<file path="src/rtl/event_wake_pkg.sv">
// +-----------------------------------------------------------------------------+
// | event_wake_pkg : shared constants for the event/timer wake controller       |
// | Rev 1.0                                                                     |
// +-----------------------------------------------------------------------------+
`default_nettype none

package event_wake_pkg;

   // Word offsets, decoded on PADDR[4:2]
   localparam logic [2:0] REG_MASK       = 3'd0;
   localparam logic [2:0] REG_PENDING    = 3'd1;
   localparam logic [2:0] REG_CLEAR      = 3'd2;
   localparam logic [2:0] REG_TIMER_CMP  = 3'd3;
   localparam logic [2:0] REG_TIMER_CTRL = 3'd4;
   localparam logic [2:0] REG_TIMER_VAL  = 3'd5;
   localparam logic [2:0] REG_ID         = 3'd6;
   localparam logic [2:0] REG_WAKE_CNT   = 3'd7;

   localparam int TCTRL_EN_BIT      = 0;
   localparam int TCTRL_ONESHOT_BIT = 1;
   localparam int ID_VALID_BIT      = 31;

   localparam logic [0:0] ST_AWAKE  = 1'b0;
   localparam logic [0:0] ST_ASLEEP = 1'b1;

endpackage

`default_nettype wire

</file>
<file path="src/rtl/wake_timer.sv">
// +-----------------------------------------------------------------------------+
// | wake_timer : compare timer with one-shot mode, emits a single-cycle fire    |
// | Rev 1.0                                                                     |
// +-----------------------------------------------------------------------------+
`default_nettype none

module wake_timer
   import event_wake_pkg::*;
(
   input  logic        clk_i,
   input  logic        rst_ni,
   input  logic        cmp_we_i,
   input  logic        ctrl_we_i,
   input  logic [31:0] wdata_i,
   output logic [31:0] cmp_o,
   output logic [1:0]  ctrl_o,
   output logic [31:0] cnt_o,
   output logic        fire_o
);

   logic [31:0] cmp_q, cmp_d;
   logic [31:0] cnt_q, cnt_d;
   logic        en_q, en_d;
   logic        oneshot_q, oneshot_d;

   assign fire_o = en_q && (cnt_q == cmp_q);

   always_comb begin
      cmp_d     = cmp_q;
      cnt_d     = cnt_q;
      en_d      = en_q;
      oneshot_d = oneshot_q;
      if (en_q) begin
         if (fire_o) begin
            cnt_d = '0;
            if (oneshot_q) en_d = 1'b0;
         end else begin
            cnt_d = cnt_q + 32'd1;
         end
      end
      // Software reprogramming restarts the count and overrides the one-shot disable
      if (cmp_we_i) begin
         cmp_d = wdata_i;
         cnt_d = '0;
      end
      if (ctrl_we_i) begin
         en_d      = wdata_i[TCTRL_EN_BIT];
         oneshot_d = wdata_i[TCTRL_ONESHOT_BIT];
         cnt_d     = '0;
      end
   end

   always_ff @(posedge clk_i or negedge rst_ni) begin
      if (!rst_ni) begin
         cmp_q     <= '0;
         cnt_q     <= '0;
         en_q      <= 1'b0;
         oneshot_q <= 1'b0;
      end else begin
         cmp_q     <= cmp_d;
         cnt_q     <= cnt_d;
         en_q      <= en_d;
         oneshot_q <= oneshot_d;
      end
   end

   assign cmp_o  = cmp_q;
   assign ctrl_o = {oneshot_q, en_q};
   assign cnt_o  = cnt_q;

endmodule

`default_nettype wire

</file>
<file path="src/rtl/event_wake_ctrl.sv">
// +-----------------------------------------------------------------------------+
// | event_wake_ctrl : APB wake-source controller (edge capture, mask, ID, count)|
// | Rev 1.0                                                                     |
// +-----------------------------------------------------------------------------+
`default_nettype none

module event_wake_ctrl
   import event_wake_pkg::*;
#(
   parameter int APB_ADDR_WIDTH = 12,
   parameter int NB_EVENTS      = 8
) (
   input  logic                      HCLK,
   input  logic                      HRESETn,
   input  logic [APB_ADDR_WIDTH-1:0] PADDR,
   input  logic [31:0]               PWDATA,
   input  logic                      PWRITE,
   input  logic                      PSEL,
   input  logic                      PENABLE,
   output logic [31:0]               PRDATA,
   output logic                      PREADY,
   output logic                      PSLVERR,
   input  logic [NB_EVENTS-1:0]      event_i,
   input  logic                      core_sleeping_i,
   output logic                      wake_o
);

   localparam int NB_SRC = NB_EVENTS + 1;

   logic [NB_EVENTS-1:0] event_q;
   logic [NB_SRC-1:0]    pending_q, pending_d;
   logic [NB_SRC-1:0]    mask_q, mask_d;
   logic                 wake_q;
   logic [0:0]           state_q, state_d;
   logic [31:0]          wake_cnt_q, wake_cnt_d;

   logic                 apb_wr, apb_rd;
   logic [2:0]           addr;
   logic [NB_SRC-1:0]    active, lowest, set_vec, clr_vec;
   logic                 id_valid;
   logic [4:0]           id_idx;
   logic                 wake_inc;
   logic [31:0]          tmr_cmp, tmr_cnt;
   logic [1:0]           tmr_ctrl;
   logic                 tmr_fire;
   logic                 w_unused_ok;

   assign apb_wr  = PSEL && PENABLE && PWRITE;
   assign apb_rd  = PSEL && PENABLE && !PWRITE;
   assign addr    = PADDR[4:2];
   assign PREADY  = 1'b1;
   assign PSLVERR = 1'b0;
   assign w_unused_ok = ^{PADDR[APB_ADDR_WIDTH-1:5], PADDR[1:0]};

   wake_timer u_timer (
      .clk_i     (HCLK),
      .rst_ni    (HRESETn),
      .cmp_we_i  (apb_wr && (addr == REG_TIMER_CMP)),
      .ctrl_we_i (apb_wr && (addr == REG_TIMER_CTRL)),
      .wdata_i   (PWDATA),
      .cmp_o     (tmr_cmp),
      .ctrl_o    (tmr_ctrl),
      .cnt_o     (tmr_cnt),
      .fire_o    (tmr_fire)
   );

   assign active = pending_q & mask_q;
   // Isolate the lowest set bit; this is the source acknowledged by an ID read
   assign lowest = active & ~(active - NB_SRC'(1));

   always_comb begin
      id_valid = 1'b0;
      id_idx   = '0;
      for (int i = NB_SRC - 1; i >= 0; i--) begin
         if (active[i]) begin
            id_valid = 1'b1;
            id_idx   = 5'(i);
         end
      end
   end

   always_comb begin
      set_vec = {tmr_fire, event_i & ~event_q};
      clr_vec = '0;
      if (apb_wr && (addr == REG_CLEAR)) clr_vec = PWDATA[NB_SRC-1:0];
      if (apb_rd && (addr == REG_ID))    clr_vec = clr_vec | lowest;
      // A same-cycle set outranks any clear
      pending_d = (pending_q & ~clr_vec) | set_vec;
      mask_d    = (apb_wr && (addr == REG_MASK)) ? PWDATA[NB_SRC-1:0] : mask_q;
   end

   always_comb begin
      state_d  = state_q;
      wake_inc = 1'b0;
      case (state_q)
         ST_AWAKE:  if (core_sleeping_i) state_d = ST_ASLEEP;
         ST_ASLEEP: if (!core_sleeping_i) begin
            state_d  = ST_AWAKE;
            wake_inc = 1'b1;
         end
         default:   state_d = ST_AWAKE;
      endcase
      if (apb_wr && (addr == REG_WAKE_CNT)) wake_cnt_d = PWDATA;
      else                                  wake_cnt_d = wake_cnt_q + {31'd0, wake_inc};
   end

   always_ff @(posedge HCLK or negedge HRESETn) begin
      if (!HRESETn) begin
         event_q    <= '0;
         pending_q  <= '0;
         mask_q     <= '0;
         wake_q     <= 1'b0;
         state_q    <= ST_AWAKE;
         wake_cnt_q <= '0;
      end else begin
         event_q    <= event_i;
         pending_q  <= pending_d;
         mask_q     <= mask_d;
         wake_q     <= |active;
         state_q    <= state_d;
         wake_cnt_q <= wake_cnt_d;
      end
   end

   always_comb begin
      PRDATA = '0;
      if (apb_rd) begin
         case (addr)
            REG_MASK:       PRDATA = 32'(mask_q);
            REG_PENDING:    PRDATA = 32'(pending_q);
            REG_TIMER_CMP:  PRDATA = tmr_cmp;
            REG_TIMER_CTRL: PRDATA = {30'd0, tmr_ctrl};
            REG_TIMER_VAL:  PRDATA = tmr_cnt;
            REG_ID: begin
               PRDATA[ID_VALID_BIT] = id_valid;
               PRDATA[4:0]          = id_idx;
            end
            REG_WAKE_CNT:   PRDATA = wake_cnt_q;
            default:        PRDATA = '0;
         endcase
      end
   end

   assign wake_o = wake_q;

endmodule

`default_nettype wire
</file>
<file path="config.mk">
export PLATFORM = asap7
export DESIGN_NAME = event_wake_ctrl
export DESIGN_NICKNAME = d
export VERILOG_FILES = /design/src/rtl/event_wake_pkg.sv /design/src/rtl/wake_timer.sv /design/src/rtl/event_wake_ctrl.sv
export SDC_FILE = /design/constraint.sdc
export NUM_CORES = 1
export LEC_CHECK = 0
export BUFFER_PORTS_ARGS = -buffer_cell BUFx2_ASAP7_75t_R
export CORE_ASPECT_RATIO = 1.25
export CORE_MARGIN = 0.5
export CORE_UTILIZATION = 50
export CORNER = WC
export CTS_BUF_LIST = BUFx8_ASAP7_75t_R BUFx16f_ASAP7_75t_R
export CTS_CLUSTER_DIAMETER = 50
export DETAILED_ROUTE_END_ITERATION = 8
export MAX_ROUTING_LAYER = M5
export PLACE_DENSITY_LB_ADDON = 0.25
export SLEW_MARGIN = 20
export SYNTH_ARGS = -nofsm -noshare
export SYNTH_HDL_FRONTEND = slang
export SYNTH_SLANG_ARGS = --single-unit
</file>
<file path="constraint.sdc">
# times in ps, capacitances in fF
create_clock -name HCLK -period 903 [get_ports HCLK]
set_input_delay 45.15 -clock HCLK [delete_from_list [all_inputs] [get_ports HCLK]]
set_output_delay 45.15 -clock HCLK [all_outputs]
set_load 2 [all_outputs]
</file>
<file path="asap7_excerpts/config.mk">
# Some lines of asap7/config.mk
# A value set with ?= is a default, which the design's own settings replace.
export DONT_USE_CELLS          = *x1p*_ASAP7* *xp*_ASAP7*
export DONT_USE_CELLS          += SDF* ICG*
export IO_PLACER_H             ?= M4
export IO_PLACER_V             ?= M5
export MIN_ROUTING_LAYER       ?= M2
export MIN_CLK_ROUTING_LAYER   ?= M4
export MAX_ROUTING_LAYER       ?= M7
</file>
<file path="asap7_excerpts/tech.lef">
# Some lines of asap7/lef/asap7_tech_1x_201209.lef
LAYER M2
  TYPE ROUTING ;
  DIRECTION HORIZONTAL ;
  WIDTH 0.018 ;
  PITCH 0.045 0.036 ;
END M2
LAYER M3
  TYPE ROUTING ;
  DIRECTION VERTICAL ;
  PITCH 0.036 ;
  WIDTH 0.018 ;
END M3
LAYER M4
  TYPE ROUTING ;
  DIRECTION HORIZONTAL ;
  PITCH 0.048 ;
  WIDTH 0.024 ;
END M4
LAYER M5
  TYPE ROUTING ;
  DIRECTION VERTICAL ;
  PITCH 0.048 ;
  WIDTH 0.024 ;
END M5
LAYER M6
  TYPE ROUTING ;
  DIRECTION HORIZONTAL ;
  PITCH 0.064 ;
  WIDTH 0.032 ;
END M6
LAYER M7
  TYPE ROUTING ;
  DIRECTION VERTICAL ;
  PITCH 0.064 ;
  WIDTH 0.032 ;
  TYPE ROUTING ;
  DIRECTION VERTICAL ;
END M7
# Some lines of asap7/lef/asap7sc7p5t_28_R_1x_220121a.lef
SITE asap7sc7p5t
  CLASS CORE ;
  SIZE 0.054 BY 0.270 ;
END asap7sc7p5t
</file>
<file path="asap7_excerpts/setRC.tcl">
# Some lines of asap7/setRC.tcl
# Resistance in kohm and capacitance in fF, per um of wire. Final timing uses extracted values instead.
set_layer_rc -layer M2 -resistance 4.62311E-02 -capacitance 1.84542E-01
set_layer_rc -layer M3 -resistance 3.63251E-02 -capacitance 1.53955E-01
set_layer_rc -layer M4 -resistance 2.03083E-02 -capacitance 1.89434E-01
set_layer_rc -layer M5 -resistance 1.93005E-02 -capacitance 1.71593E-01
set_layer_rc -layer M6 -resistance 1.18619E-02 -capacitance 1.76146E-01
set_layer_rc -layer M7 -resistance 1.25311E-02 -capacitance 1.47030E-01
set_wire_rc -signal -resistance 3.23151E-02 -capacitance 1.73323E-01
set_wire_rc -clock -resistance 5.13971E-02 -capacitance 1.44549E-01
</file>
<file path="asap7_excerpts/cells.lib">
/* Parts of the Liberty data used for synthesis and timing (excerpt, values as in the source).
   Cells: for some kinds of gate, the type with the most instances after synthesis (run 1). Some
   cells of the worst setup path after synthesis (run 1) are included. Delay tables are given for
   some arcs of that path, cut to the rows and columns near its slews and loads. Where several
   tables fit an arc's edges, the slowest sets its delay; tables that set no delay on this path are
   left out. All files have the units and conditions of the first. Everything else is left out. */
/* asap7/lib/NLDM/asap7sc7p5t_AO_RVT_SS_nldm_211120.lib.gz */
library (asap7sc7p5t_AO_RVT_SS_nldm_211120) {
  delay_model : table_lookup;
  capacitive_load_unit (1,ff);
  leakage_power_unit : "1pW";
  time_unit : "1ps";
  voltage_unit : "1V";
  nom_temperature : 100;
  nom_voltage : 0.63;
  operating_conditions (PVT_0P63V_100C) {
    process : 1;
    temperature : 100;
    voltage : 0.63;
  }
  cell (AO21x1_ASAP7_75t_R) {
    area : 0.08748;
    leakage_power () {
      value : 1595.57;
    }
    pin (Y) {
      direction : output;
      function : "(A1 * A2) + (B)";
    }
    pin (A1) {
      direction : input;
      capacitance : 0.514506;
    }
    pin (A2) {
      direction : input;
      capacitance : 0.528252;
    }
    pin (B) {
      direction : input;
      capacitance : 0.529141;
    }
  }
}
/* asap7/lib/NLDM/asap7sc7p5t_INVBUF_RVT_SS_nldm_220122.lib.gz */
library (asap7sc7p5t_INVBUF_RVT_SS_nldm_211120) {
  lu_table_template (delay_template_7x7_x1) {
    variable_1 : input_net_transition;
    variable_2 : total_output_net_capacitance;
  }
  cell (BUFx3_ASAP7_75t_R) {
    area : 0.08748;
    pin (Y) {
      direction : output;
      function : "A";
      timing () {
        related_pin : "A";
        timing_sense : positive_unate;
        timing_type : combinational;
        cell_fall (delay_template_7x7_x1) {
          index_1 ("20, 40");
          index_2 ("1.44, 2.88");
          values ( \
            "30.0864, 33.4763", \
            "37.0392, 40.4033" \
          );
        }
      }
    }
    pin (A) {
      direction : input;
      capacitance : 0.587707;
    }
  }
}
/* asap7/lib/NLDM/asap7sc7p5t_OA_RVT_SS_nldm_211120.lib.gz */
library (asap7sc7p5t_OA_RVT_SS_nldm_211120) {
  lu_table_template (delay_template_7x7_x1) {
    variable_1 : input_net_transition;
    variable_2 : total_output_net_capacitance;
  }
  cell (OA211x2_ASAP7_75t_R) {
    area : 0.11664;
    pin (Y) {
      direction : output;
      function : "(A1 * B * C) + (A2 * B * C)";
      timing () {
        related_pin : "C";
        timing_sense : positive_unate;
        timing_type : combinational;
        when : "(A1 * A2 * B)";
        cell_fall (delay_template_7x7_x1) {
          index_1 ("10, 20, 40");
          index_2 ("1.44, 2.88");
          values ( \
            "56.8892, 63.1709", \
            "60.2558, 66.5479", \
            "67.6786, 73.9354" \
          );
        }
      }
    }
    pin (A1) {
      direction : input;
      capacitance : 0.452518;
    }
    pin (A2) {
      direction : input;
      capacitance : 0.481403;
    }
    pin (B) {
      direction : input;
      capacitance : 0.364942;
    }
    pin (C) {
      direction : input;
      capacitance : 0.375156;
    }
  }
}
/* asap7/lib/NLDM/asap7sc7p5t_SEQ_RVT_SS_nldm_220123.lib */
library (asap7sc7p5t_SEQ_RVT_SS_nldm_220123) {
  lu_table_template (delay_template_7x7) {
    variable_1 : input_net_transition;
    variable_2 : total_output_net_capacitance;
  }
  cell (DFFASRHQNx1_ASAP7_75t_R) {
    area : 0.37908;
    leakage_power () {
      value : 4004.39;
    }
    pin (QN) {
      direction : output;
      function : "IQN";
      timing () {
        related_pin : "CLK";
        timing_sense : non_unate;
        timing_type : rising_edge;
        cell_fall (delay_template_7x7) {
          index_1 ("5, 10");
          index_2 ("1.44, 2.88, 5.76, 11.52");
          values ( \
            "89.6984, 103.894, 124.444, 157.11", \
            "91.5516, 105.75, 126.286, 158.988" \
          );
        }
      }
    }
    pin (CLK) {
      direction : input;
      capacitance : 0.433982;
    }
    pin (D) {
      direction : input;
      capacitance : 0.527811;
    }
    pin (RESETN) {
      direction : input;
      capacitance : 0.704025;
    }
    pin (SETN) {
      direction : input;
      capacitance : 1.02641;
    }
    ff (IQN,IQNN) {
      clear : "!SETN";
      clocked_on : "CLK";
      next_state : "!D";
      preset : "!RESETN";
    }
  }
}
/* asap7/lib/NLDM/asap7sc7p5t_SIMPLE_RVT_SS_nldm_211120.lib.gz */
library (asap7sc7p5t_SIMPLE_RVT_SS_nldm_211120) {
  lu_table_template (delay_template_7x7_x1) {
    variable_1 : input_net_transition;
    variable_2 : total_output_net_capacitance;
  }
  cell (NAND2x1_ASAP7_75t_R) {
    area : 0.08748;
    leakage_power () {
      value : 1019.9;
    }
    pin (Y) {
      direction : output;
      function : "(!A) + (!B)";
    }
    pin (A) {
      direction : input;
      capacitance : 0.924899;
    }
    pin (B) {
      direction : input;
      capacitance : 0.924444;
    }
  }
  cell (OR2x2_ASAP7_75t_R) {
    area : 0.08748;
    pin (Y) {
      direction : output;
      function : "(A) + (B)";
      timing () {
        related_pin : "B";
        timing_sense : positive_unate;
        timing_type : combinational;
        cell_fall (delay_template_7x7_x1) {
          index_1 ("10, 20");
          index_2 ("1.44, 2.88");
          values ( \
            "35.9717, 41.1937", \
            "38.7949, 44.0292" \
          );
        }
      }
    }
    pin (A) {
      direction : input;
      capacitance : 0.473034;
    }
    pin (B) {
      direction : input;
      capacitance : 0.486821;
    }
  }
  cell (OR3x1_ASAP7_75t_R) {
    area : 0.08748;
    pin (Y) {
      direction : output;
      function : "(A) + (B) + (C)";
      timing () {
        related_pin : "A";
        timing_sense : positive_unate;
        timing_type : combinational;
        cell_fall (delay_template_7x7_x1) {
          index_1 ("20, 40");
          index_2 ("0.72, 1.44");
          values ( \
            "43.2267, 48.7517", \
            "48.7704, 54.2611" \
          );
        }
      }
    }
    pin (A) {
      direction : input;
      capacitance : 0.549179;
    }
    pin (B) {
      direction : input;
      capacitance : 0.510903;
    }
    pin (C) {
      direction : input;
      capacitance : 0.511424;
    }
  }
  cell (OR5x1_ASAP7_75t_R) {
    area : 0.11664;
    pin (Y) {
      direction : output;
      function : "(A) + (B) + (C) + (D) + (E)";
      timing () {
        related_pin : "D";
        timing_sense : positive_unate;
        timing_type : combinational;
        cell_fall (delay_template_7x7_x1) {
          index_1 ("40, 80, 160");
          index_2 ("2.88, 5.76");
          values ( \
            "94.1743, 112.245", \
            "99.8168, 117.873", \
            "108.16, 126.682" \
          );
        }
      }
    }
    pin (A) {
      direction : input;
      capacitance : 0.483058;
    }
    pin (B) {
      direction : input;
      capacitance : 0.434739;
    }
    pin (C) {
      direction : input;
      capacitance : 0.433194;
    }
    pin (D) {
      direction : input;
      capacitance : 0.434474;
    }
    pin (E) {
      direction : input;
      capacitance : 0.47167;
    }
  }
}
</file>
# Word level (Yosys, flattened, before mapping)
# Cells that the tools add are included.
# Widths: inputs -> output; s select.
[totals]
register_bits = 126
in_bits = 58
out_inout_bits = 35
word_cells = 80
[classes]
n_addsub = 3
n_eq_ne = 8
muxes = 36
bitwise = 9
reduce_logical = 14
[op_table]
columns = ["cell", "n"]
rows = [
  ["$mux 32", 6],
  ["$pmux 26 s5", 1],
  ["$mux 5", 8],
  ["$pmux 5 s7", 1],
  ["$add 32x1->32", 1],
  ["$add 32x1->32 const B", 1],
  ["$eq 32x32->1", 1],
  ["$and 9x9->9", 3],
  ["$mux 9", 2],
  ["$not 9->9", 2],
  ["$or 9x9->9", 2],
  ["$mux 1", 16],
  ["$eq 3x3->1 const B", 4],
  ["$logic_and 1x1->1", 10],
  ["$reduce_or 9->1", 1],
  ["$sub 9x1->9 const B", 1],
  ["$and 8x8->8", 1],
  ["$not 8->8", 1],
  ["$eq 3x2->1 const B", 2],
  ["$mux 4", 1],
  ["$pmux 1 s4", 1],
  ["$eq 3x1->1 const B", 1],
  ["$logic_not 3->1", 1],
  ["$reduce_bool 3->1", 1],
  ["$logic_not 1->1", 1],
]

# Longest topological paths before layout
# Gate-level depths: netlist (run 1).
[logic_depth]
ltp_word = 12
ltp_mapped = 10
mapped_depth_nobuf = 6

# Cells and area by module
# From an unflattened synthesis (run 1), not the netlist that was laid out.
[unflattened]
hier_cells = 864
hier_area_um2 = 117.077
[modules_own_cells]
columns = ["mod", "n_inst", "cells_per_inst", "area_per_inst_um2", "seq_area_each_um2"]
rows = [
  ["event_wake_ctrl", 1, 503, 64.648, 22.745],
  ["wake_timer", 1, 361, 52.430, 25.019],
]

# Worst setup path before layout (run 1)
# Ideal clock, no wire load.
[synth_timing]
path_kind = "register -> register"
startpoint = "register wake_cnt_q[0]"
endpoint = "register wake_cnt_q[25]"
setup_ps = 10.9
arrival_ps = 554.5
required_ps = 892.1
setup_slack_ps = 337.6
stages_incl_launch_ff = 9
path_buffers = 2
synth_period_minus_slack_ps = 565.4
path_cell_list = "DFFASRHQNx1 > OR5x1 > OR5x1 > OR3x1 > BUFx6f > OR2x2 > OR4x1 > OA211x2 > BUFx3"
[synth_between]
elab_chain_len = 2
[synth_lines]
columns = ["item", "line_no", "rtl"]
rows = [
  ["start: declaration", "event_wake_ctrl.sv:35", "logic [31:0] wake_cnt_q, wake_cnt_d;"],
  ["start signal: assignment", "event_wake_ctrl.sv:121", "wake_cnt_q <= wake_cnt_d;"],
  ["$add 32x1->32", "event_wake_ctrl.sv:104", "else wake_cnt_d = wake_cnt_q + {31'd0, wake_inc};"],
  ["$mux 32", "event_wake_ctrl.sv:103", "if (apb_wr && (addr == REG_WAKE_CNT)) wake_cnt_d = PWDATA;"],
  ["net wake_cnt_d[25]", "event_wake_ctrl.sv:35", ""],
]
# The timed path passes the listed nets, and every way through them passes these cells.
# A chain may end at the register's enable or synchronous reset.

# Final worst setup path (run 1)
[layout_timing]
startpoint = "register wake_cnt_q[0]"
endpoint = "register wake_cnt_q[31]"
# The elaborated chain is that of the path after synthesis.

# The excerpt's cells in the synthesized netlist (run 1)
[synth_cells_by_type]
columns = ["lib_cell", "n", "total_area_um2"]
rows = [
  ["DFFASRHQNx1", 126, 47.764],
  ["AO21x1", 78, 6.823],
  ["NAND2x1", 70, 6.124],
  ["OA211x2", 44, 5.132],
  ["OR3x1", 33, 2.887],
  ["OR2x2", 23, 2.012],
  ["OR5x1", 16, 1.866],
  ["BUFx3", 1, 0.087],
  ["types not in the excerpt (28)", 447, 43.376],
  ["total", 838, 116.071],
]

# Slew, load and delay along the worst setup path after synthesis (run 1)
# Ideal clock, no wire load.
[synth_launch]
path_kind = "register -> register"
launch_clock_arrival_ps = 0.0
[synth_path_arcs]
columns = ["lib_cell", "arc", "edges", "in_slew_ps", "fanout", "load_fF", "cell_delay_ps"]
rows = [
  ["DFFASRHQNx1", "CLK -> QN", "rise -> fall", 0.0, 4, 3.10, 103.6],
  ["OR5x1", "D -> Y", "fall -> fall", 62.2, 5, 3.25, 99.6],
  ["OR5x1", "E -> Y", "fall -> fall", 52.6, 3, 1.53, 86.2],
  ["OR3x1", "A -> Y", "fall -> fall", 35.3, 1, 1.12, 50.5],
  ["BUFx6f", "A -> Y", "fall -> fall", 23.2, 9, 5.88, 33.4],
  ["OR2x2", "B -> Y", "fall -> fall", 17.3, 3, 1.95, 39.9],
  ["OR4x1", "D -> Y", "fall -> fall", 21.5, 1, 0.37, 56.9],
  ["OA211x2", "C -> Y", "fall -> fall", 19.7, 1, 0.59, 56.4],
  ["BUFx3", "A -> Y", "fall -> fall", 20.1, 1, 0.52, 28.0],
]
[synth_path_end]
arrival_ps = 554.5
required_ps = 892.1
setup_slack_ps = 337.6

==> run_results.csv, run 1 <==
group,metric,value,unit
run_status,outcome,"finished, final reports clean",
power_and_ir_drop,p_leak,1450,nW
min_path,holdCritPathClass,"in2reg",
critical_path,worst-setup-path-type,"reg2reg",
critical_path,slowest_delay,132,ps
die,coreArea,227,um^2
synthesis,yosysTopAreaCellShare,41.2,%
synthesis,postSynthAreaPerCell,0.139,um^2
timing,fin_crit,672,ps
power_and_ir_drop,powerDensity,3240,nW/um^2
layout,layout-drive-gt1-share,36.7,%
synthesis,synthesis.area,116,um^2
critical_path,cp_common_cell,"OR5x1",
timing,max_freq,1.49,GHz
timing,worstMarginPinSlew,241,ps
critical_path,critPathCaptureType,"register",
timing,hold_viol_final,0,
die,io_pins,93,
timing,hold_slack,2.91,ps
clock_tree,cts_sinks,126,
global_route,first_global_vias,8278,
timing,skew,9.75,ps
placement,placement.io_buffers,81,
layout,final_cells,1232,
clock_tree,cts_buffers,17,
clock_tree,htreeDepth,4,
critical_path,cp_data_required_time,980,ps
timing,layout_worst_path_cycle_share,74.4,%
drt,drc,0,
global_route,grt_max_degree,70,
placement,dp_cells,1108,
critical_path,crit_path_start,"wake_cnt_q[0]",
clock_tree,clk_pin_slew,19,ps
synthesis,post-synth-top-area-cell,"DFFASRHQNx1",
drt,viasPerCell,7.38,
synthesis,yosys-top-cells-area,"DFFASRHQNx1, AO21x1, NAND2x1",
min_path,hold_path.startpoint,"PWDATA[5]",
die,start_util,51.2,%
drt,antenna_left,0,
clock_tree,postCtsSetupRepairBufs,0,
layout,final_common_cell,"BUFx2",
timing,setup_viol,0,
critical_path,crit_buf_inv,0,
timing,rsz0062_at_grt,"false",
layout,antenna_cells,0,
power_and_ir_drop,ir_drop,1.62,mV
drt,drt-initial-drc-count,274,
global_route,grtUsagem4,2.12,%
timing,slew_headroom,24.6,%
clock_tree,clock_path_buffers,2,
layout,final_cell_mix,"BUFx2, TIEHIx1, DFFASRHQNx1",
critical_path,crit_family,"simple AND/OR/NAND/NOR gates",
global_route,grtUsageTotal,17.6,%
critical_path,crit_chain,"OR5x1 -> OR5x1 -> OR3x1 -> OR4x1 -> XOR2x2 -> AO21x1",
synthesis,ys_warn_count,1,
global_route,overflow,0,
placement,dpl.hpwl,2.05,mm
global_route,grt_use_m2,30.2,%
synthesis,ys_seq_elements,126,
clock_tree,cts_tree,"done",
clock_tree,root_buffer,"BUFx8",
global_route,grt.busiest_layer,"M3",
timing,drv_slew,0,
synthesis,syn_inst,838,
critical_path,crit_slowest_cell,"OR5x1",
drt,wirelength,2.89,mm
timing,setup_tns,0,ps
global_route,grt_pass1_wl,4.42,mm
global_route,grt_util_m3,30.5,%
synthesis,ys_seq_area_share,41.2,%
drt,num_vias,9095,
drt,wl_per_cell,2.35,um
clock_tree,cts_hold_buf,88,
placement,gp_congestion,0.624,
die,rows,62,
die,die_h,18.0,um
drt,drt_first_pass_iters,4,
critical_path,crit_path_start_kind,"register",
die,die_area,264,um^2
clock_tree,clk_latency,113,ps
critical_path,crit_fanout,12,
critical_path,r2r-start,"wake_cnt_q[0]",
layout,nets,1153,
layout,area_growth,21.8,%
synthesis,ys_types,36,
flow_run,maxCapViolations,0,
die,fp.dieW,14.6,um
critical_path,arrival,749,ps
[synth_stat cells]
master / instances
BUFx2: 66
NAND3x1: 1
AND3x1: 35
AO21x1: 78
XOR2x2: 30
OR3x1: 33
AO211x2: 1
XNOR2x2: 4
OR2x2: 23
NAND2x1: 70
OA21x2: 45
AO221x1: 4
AND4x1: 3
AND2x2: 33
AO32x1: 5
OA22x2: 6
OAI22x1: 6
NOR2x1: 61
BUFx3: 1
OR4x1: 26
AO22x1: 11
AOI211x1: 5
OA222x2: 7
AO31x2: 2
OAI21x1: 27
OA211x2: 44
TIELOx1: 1
AO222x2: 1
AOI21x1: 5
INVx1: 58
OR5x1: 16
TIEHIx1: 1
BUFx6f: 1
AND5x1: 1
NOR3x1: 1
DFFASRHQNx1: 126
[registers in the layout (all words and copies together) (netlist names)]
| name | count |
|---|---|
| u_timer.en_q | 1 |
| u_timer.cmp_o | 32 |
| wake_cnt_q | 32 |
| u_timer.cnt_o | 32 |
| wake_o | 1 |
| mask_q | 9 |
| u_timer.oneshot_q | 1 |
| state_q | 1 |
| pending_q | 9 |
| event_q | 8 |
[logic make-up after synthesis]
family | after synthesis | synth area share (%)
XOR/XNOR | 34 | 4.70
AO/OA/AOI/OAI | 247 | 23.8
AND/OR/NAND/NOR | 303 | 23.8
flip-flops | 126 | 41.2
buffers and inverters | 126 | 6.53
other | 2 | 0.0754
[routing by layer]
layer | vias to the layer above | wire length, um
M4 | 55 | 246
M6 | 0 | 0
M1 | 3326 | -
M5 | 0 | 48
M7 | - | 0
M2 | 5138 | 995
M3 | 576 | 1600
[where the power goes]
group / internal (mW) / switching, mW / leakage [nW]
clock network: 0.106 / 0.0680 / 138
logic: 0.0649 / 0.0446 / 1010
registers: 0.138 / 0.0356 / 300
[worst register-to-register path: cells and delay by family (launching register included)]
kind	cells	stage delay [ps]
and+or+nand+nor	4	434
DFF	1	118
xor gates and xnor gates	1	58
AOI/OAI and AO/OA	1	27
[area by class of cell]
type                            instances  area [um^2]
Tap cell                              124         3.62
Clock buffer                           17         5.31
Fill cell                            1207         85.5
Tie cell                              128         5.60
Clock inverter                         15         2.20
Sequential cell                       126         47.8
Inverter                               58         2.54
Timing Repair Buffer                  180         13.8
Multi-Input combinational cell        584         60.6
[stage by stage]
stage | cell area, um^2 | setup WS (ps) | power [mW] | util [%]
floorplan | 122 | 338 | 0.257 | -
global placement | 127 | 249 | 0.277 | 55.9
detailed placement | 127 | 247 | 0.278 | 55.9
CTS | 141 | 240 | 0.457 | 62.0
global route | 141 | 224 | 0.470 | 62.3
finish | 141 | 231 | 0.459 | 62.3
[final timing paths]
kind / to / slack, ps / cells after the start
setup / recovery: wake_cnt_q[31] / 231 / 6
hold / removal: mask_q[5] / 3 / 3
setup reg to reg: wake_cnt_q[31] / 231 / 6
hold reg to reg: pending_q[1] / 86 / 1
max in group asynchronous: wake_cnt_q[14] / 757 / 5
min in group asynchronous: event_q[0] / 13 / 4
No activity file was read; power rests on OpenSTA's default activity.
==> inputs of run 2 (changes only) <==
Clock period 903 ps to 540 ps, I/O delays scaled along.
==> run_results.csv, run 2 (same netlist as run 1, synthesis figures left out) <==
group,metric,value,unit
critical_path,crit_fanout,3,
drt,drt-initial-drc-count,265,
die,rows,62,
clock_tree,cts_sinks,126,
placement,gp_congestion,0.626,
die,die_area,264,um^2
layout,final_cell_mix,"BUFx2, TIEHIx1, DFFASRHQNx1",
drt,antenna_left,0,
drt,wl_m4,275,um
drt,routed.top_layer,"M5",
timing,max_freq,1.88,GHz
layout,layout-drive-gt1-share,43.0,%
die,start_util,51.2,%
timing,fin_crit,532,ps
die,coreArea,227,um^2
global_route,first_global_vias,8755,
layout,area_growth,29.0,%
clock_tree,clk_latency,113,ps
drt,wirelength,3.07,mm
layout,final_area,150,um^2
critical_path,worst-setup-path-type,"reg2out",
power_and_ir_drop,p_leak,1600,nW
global_route,grtUsageTotal,18.8,%
die,die_h,18.0,um
drt,drc,0,
clock_tree,htreeDepth,4,
timing,layout_worst_path_cycle_share,98.5,%
drt,drt_first_pass_iters,4,
timing,drv_slew,0,
drt,num_vias,9594,
clock_tree,cts_buffers,17,
critical_path,cp_data_required_time,513,ps
global_route,grt_max_degree,66,
layout,seqCellArea,47.8,um^2
clock_tree,clock_path_buffers,2,
drt,viasPerCell,7.10,
timing,setup_viol,0,
drt,m3_length,1.76,mm
die,io_pins,93,
placement,placement.io_buffers,81,
run_status,outcome,"finished, final reports clean",
timing,worst_slack,8.05,ps
critical_path,critPathCaptureType,"output port",
clock_tree,clk_pin_slew,19,ps
clock_tree,cts_tree,"done",
min_path,holdCritPathClass,"in2reg",
drt,wl_per_cell,2.27,um
clock_tree,root_buffer,"BUFx8",
layout,nets,1272,
layout,multi_input_area,60.8,um^2
power_and_ir_drop,powerDensity,5300,nW/um^2
global_route,overflow,0,
timing,skew,8.93,ps
layout,final_common_cell,"BUFx2",
placement,dp_slack,-5.51,ps
flow_run,maxCapViolations,0,
global_route,grt_pass1_wl,4.69,mm
critical_path,arrival,505,ps
die,fp.dieW,14.6,um
placement,dpl_cell_area,132,um^2
drt,wl_m2,990,um
timing,hold_viol_final,0,
layout,fill_cells,1265,
placement,dpl.hpwl,2.18,mm
power_and_ir_drop,ir_drop,2.84,mV
layout,antenna_cells,0,
timing,worstMarginPinSlew,244,ps
critical_path,crit_path_start_kind,"register",
timing,slew_headroom,23.8,%
==> run 2: cell count changes in the layout (fill, tap and decap cells not counted), moves of 2 or more <==
cell    previous run  this run
INVx3              5         3
BUFx2            172       285
BUFx3              1         6
INVx5              3         6
BUFx6f             2         5
INVx4              0         3
==> run 2: metal layers <==
layer	vias up	track usage, %
M7	-	-
M6	0	-
M5	0	2.43
M4	55	2.86
M3	592	33.9
M2	5381	30.5
M1	3566	-
==> run 2: repair_timing <==
action,in CTS,in global routing
cloned,1,0
endpoints found under the hold margin,157,1
setup buffers,2,22
hold buffers,111,1
setup endpoints to repair,13,12
pin swaps,0,2
==> run 2: cell type report <==
type | count | share of cell area (%)
timing repair buffer | 298 | 14.9
inverter | 58 | 1.69
clock buffer | 17 | 3.55
clock inverter | 15 | 1.20
tie | 128 | 3.74
sequential | 126 | 31.9
tap | 124 | 2.42
multi-input combinational | 585 | 40.6
==> run 2: where the power goes <==
group / total (mW) / leakage [nW] / switching (mW) / internal (mW)
registers: 0.266 / 300 / 0.0353 / 0.231
clock network: 0.292 / 139 / 0.114 / 0.177
logic: 0.236 / 1160 / 0.106 / 0.129
==> run 2: metrics by stage <==
stage	util (%)	TNS [ps]	power, mW	hold slack (ps)	cells
after global placement	58.3	-26.9	0.484	35.6	1182
after global routing	66.0	-0.246	0.814	0.601	1351
after detailed placement	58.3	-54.6	0.485	35.9	1182
after CTS	65.2	0	0.787	0.280	1328
after floorplan	-	-32.7	0.428	-1.25	964
final	66.0	0	0.794	1.83	1351
==> run 2: final timing paths <==
check,start,slack [ps],depth (start not counted),endpoint
worst max-delay path,pending_q[6],8,7,PRDATA[0]
worst min-delay path,PWDATA[22],2,4,u_timer.cmp_o[22]
worst max register to register,state_q,8,6,wake_cnt_q[31]
worst min register to register,event_q[6],91,1,pending_q[6]
max in group asynchronous,HRESETn,445,5,wake_cnt_q[9]
min in group asynchronous,HRESETn,13,5,pending_q[0]
==> run 2: worst max-delay path, stage by stage, from the launching register on <==
cell and delay, ps:
DFFASRHQNx1 109, OR2x2 49, AO22x1 40, AO21x1 36, AO21x1 32, OA211x2 55
OA21x2 38, BUFx2 33
==> inputs of run 3 (changes only) <==
Settings changed: CORE_MARGIN 0.5 to 1.2.
==> run_results.csv, run 3 (same netlist as run 1, synthesis figures left out) <==
group,metric,value,unit
placement,dp_cells,1185,
timing,setup_viol,0,
power_and_ir_drop,powerDensity,5350,nW/um^2
global_route,first_global_vias,8968,
critical_path,crit_fanout,4,
critical_path,r2r-start,"u_timer.cnt_o[9]",
global_route,grtUsageTotal,16.2,%
layout,final_area,150,um^2
critical_path,critPathCaptureType,"output port",
timing,worstMarginPinSlew,220,ps
die,die_h,19.4,um
layout,final_core_util,66.3,%
critical_path,arrival,506,ps
drt,viasPerCell,7.26,
layout,nets,1281,
die,start_util,51.2,%
flow_run,maxCapViolations,0,
placement,dpl.hpwl,2.29,mm
drt,drt_first_pass_iters,4,
timing,rsz0062_at_grt,"true",
drt,drc,0,
global_route,grt_util_m3,28.7,%
layout,layout-drive-gt1-share,43.4,%
timing,slew_headroom,31.2,%
die,fp.dieW,16.0,um
clock_tree,clock_path_buffers,2,
critical_path,cp_common_cell,"AO21x1",
die,io_pins,93,
layout,final_cell_mix,"BUFx2, TIEHIx1, DFFASRHQNx1",
layout,final_cells,1360,
layout,final_common_cell,"BUFx2",
placement,gp_congestion,0.651,
global_route,grtUsagem4,2.42,%
global_route,overflow,0,
drt,drt-initial-drc-count,290,
critical_path,crit_chain,"OR2x2 -> AO22x1 -> AO21x1 -> AO21x1 -> OA211x2 -> OA21x2 -> BUFx3",
drt,num_vias,9874,
power_and_ir_drop,ir_drop,2.90,mV
critical_path,crit_slowest_cell,"DFFASRHQNx1",
placement,dpl_cell_area,133,um^2
layout,antenna_cells,0,
die,die_area,311,um^2
global_route,grt.busiest_layer,"M3",
timing,worst_slack,6.78,ps
drt,wirelength,3.22,mm
critical_path,crit_family,"compound AO/OA/AOI/OAI gates",
timing,max_freq,1.88,GHz
die,coreArea,227,um^2
timing,hold_viol_final,0,
clock_tree,htreeDepth,4,
clock_tree,cts_buffers,17,
timing,setup_tns,0,ps
global_route,grt_use_m2,25.8,%
critical_path,worst-setup-path-type,"reg2out",
global_route,grt_pass1_wl,4.92,mm
die,rows,62,
critical_path,crit_path_start_kind,"register",
clock_tree,cts_tree,"done",
timing,fin_crit,533,ps
placement,placement.io_buffers,81,
layout,fill_cells,1171,
clock_tree,clk_pin_slew,20,ps
timing,skew,11.3,ps
timing,drv_slew,0,
drt,antenna_left,0,
critical_path,crit_path_start,"mask_q[6]",
run_status,outcome,"finished, final reports clean",
clock_tree,clk_latency,115,ps
placement,dp_slack,6.86,ps
critical_path,slowest_delay,111,ps
critical_path,cp_data_required_time,513,ps
layout,area_growth,29.6,%
clock_tree,cts_sinks,126,
drt,wl_per_cell,2.37,um
timing,layout_worst_path_cycle_share,98.7,%
power_and_ir_drop,p_leak,1620,nW
critical_path,crit_buf_inv,1,
min_path,holdCritPathClass,"in2async",
global_route,grt_max_degree,73,
clock_tree,root_buffer,"BUFx8",
run 3: cell types whose count changed in the layout (fill, tap and decap cells not counted), moves of 2 or more:
| cell | previous run | this run |
|---|---|---|
| BUFx2 | 285 | 293 |
| INVx5 | 6 | 2 |
| INVx6 | 0 | 4 |
| BUFx5 | 1 | 4 |
| BUFx3 | 6 | 4 |
| CKINVDCx5p33 | 2 | 0 |
run 3: repair_timing:
item                       CTS  global route
hold buffers               118             0
setup endpoints to repair    2            18
setup buffers                2            20
cloned                       0             1
pin swaps                    0             5
hold endpoints to repair   164             0
run 3: per-stage QoR:
stage / power [mW] / hold slack (ps)
2_1_floorplan: 0.428 / -1.25
3_3_place_gp: 0.485 / 35.7
3_5_place_dp: 0.487 / 35.7
4_1_cts: 0.796 / 0.276
5_1_grt: 0.825 / 0.0416
6_report: 0.804 / 0.946
run 3: report_power, final:
group	internal, mW	switching (mW)
Sequential	0.230	0.0377
Combinational	0.131	0.107
Clock	0.182	0.115
Total	0.543	0.259
run 3: final timing paths:
kind / end / slack (ps) / cells past startpoint
min: u_timer.cmp_o[13] / 0.9 / 4
max: PRDATA[0] / 7 / 7
min reg2reg: pending_q[0] / 93 / 1
min in group HCLK: wake_cnt_q[16] / 2 / 4
max in group asynchronous: wake_cnt_q[9] / 463 / 4
max reg2reg: u_timer.cnt_o[29] / 9 / 6
run 3: layout make-up:
| cell class | count | area, um^2 | share of cell area (%) |
|---|---|---|---|
| tie | 128 | 5.60 | 3.72 |
| clock buffer | 18 | 5.48 | 3.65 |
| tap | 124 | 3.62 | 2.40 |
| clock inverter | 14 | 1.57 | 1.05 |
| multi-input combinational | 585 | 60.8 | 40.4 |
| inverter | 58 | 2.54 | 1.69 |
| timing repair buffer | 307 | 23.1 | 15.3 |
| sequential | 126 | 47.8 | 31.8 |
run 3: worst min-delay path, cell delays in order:
cell	delay [ps]
BUFx2	19
BUFx2	23
BUFx5	32
BUFx6f	56
run 3: routing by layer:
metal | share of wire (%) | wire (um) | up-vias
M7 | 0 | 0 | -
M3 | 56 | 1810 | 754
M5 | 2.3 | 75 | 0
M6 | 0 | 0 | 0
M1 | - | - | 3584
M4 | 9.7 | 314 | 76
M2 | 32 | 1030 | 5460
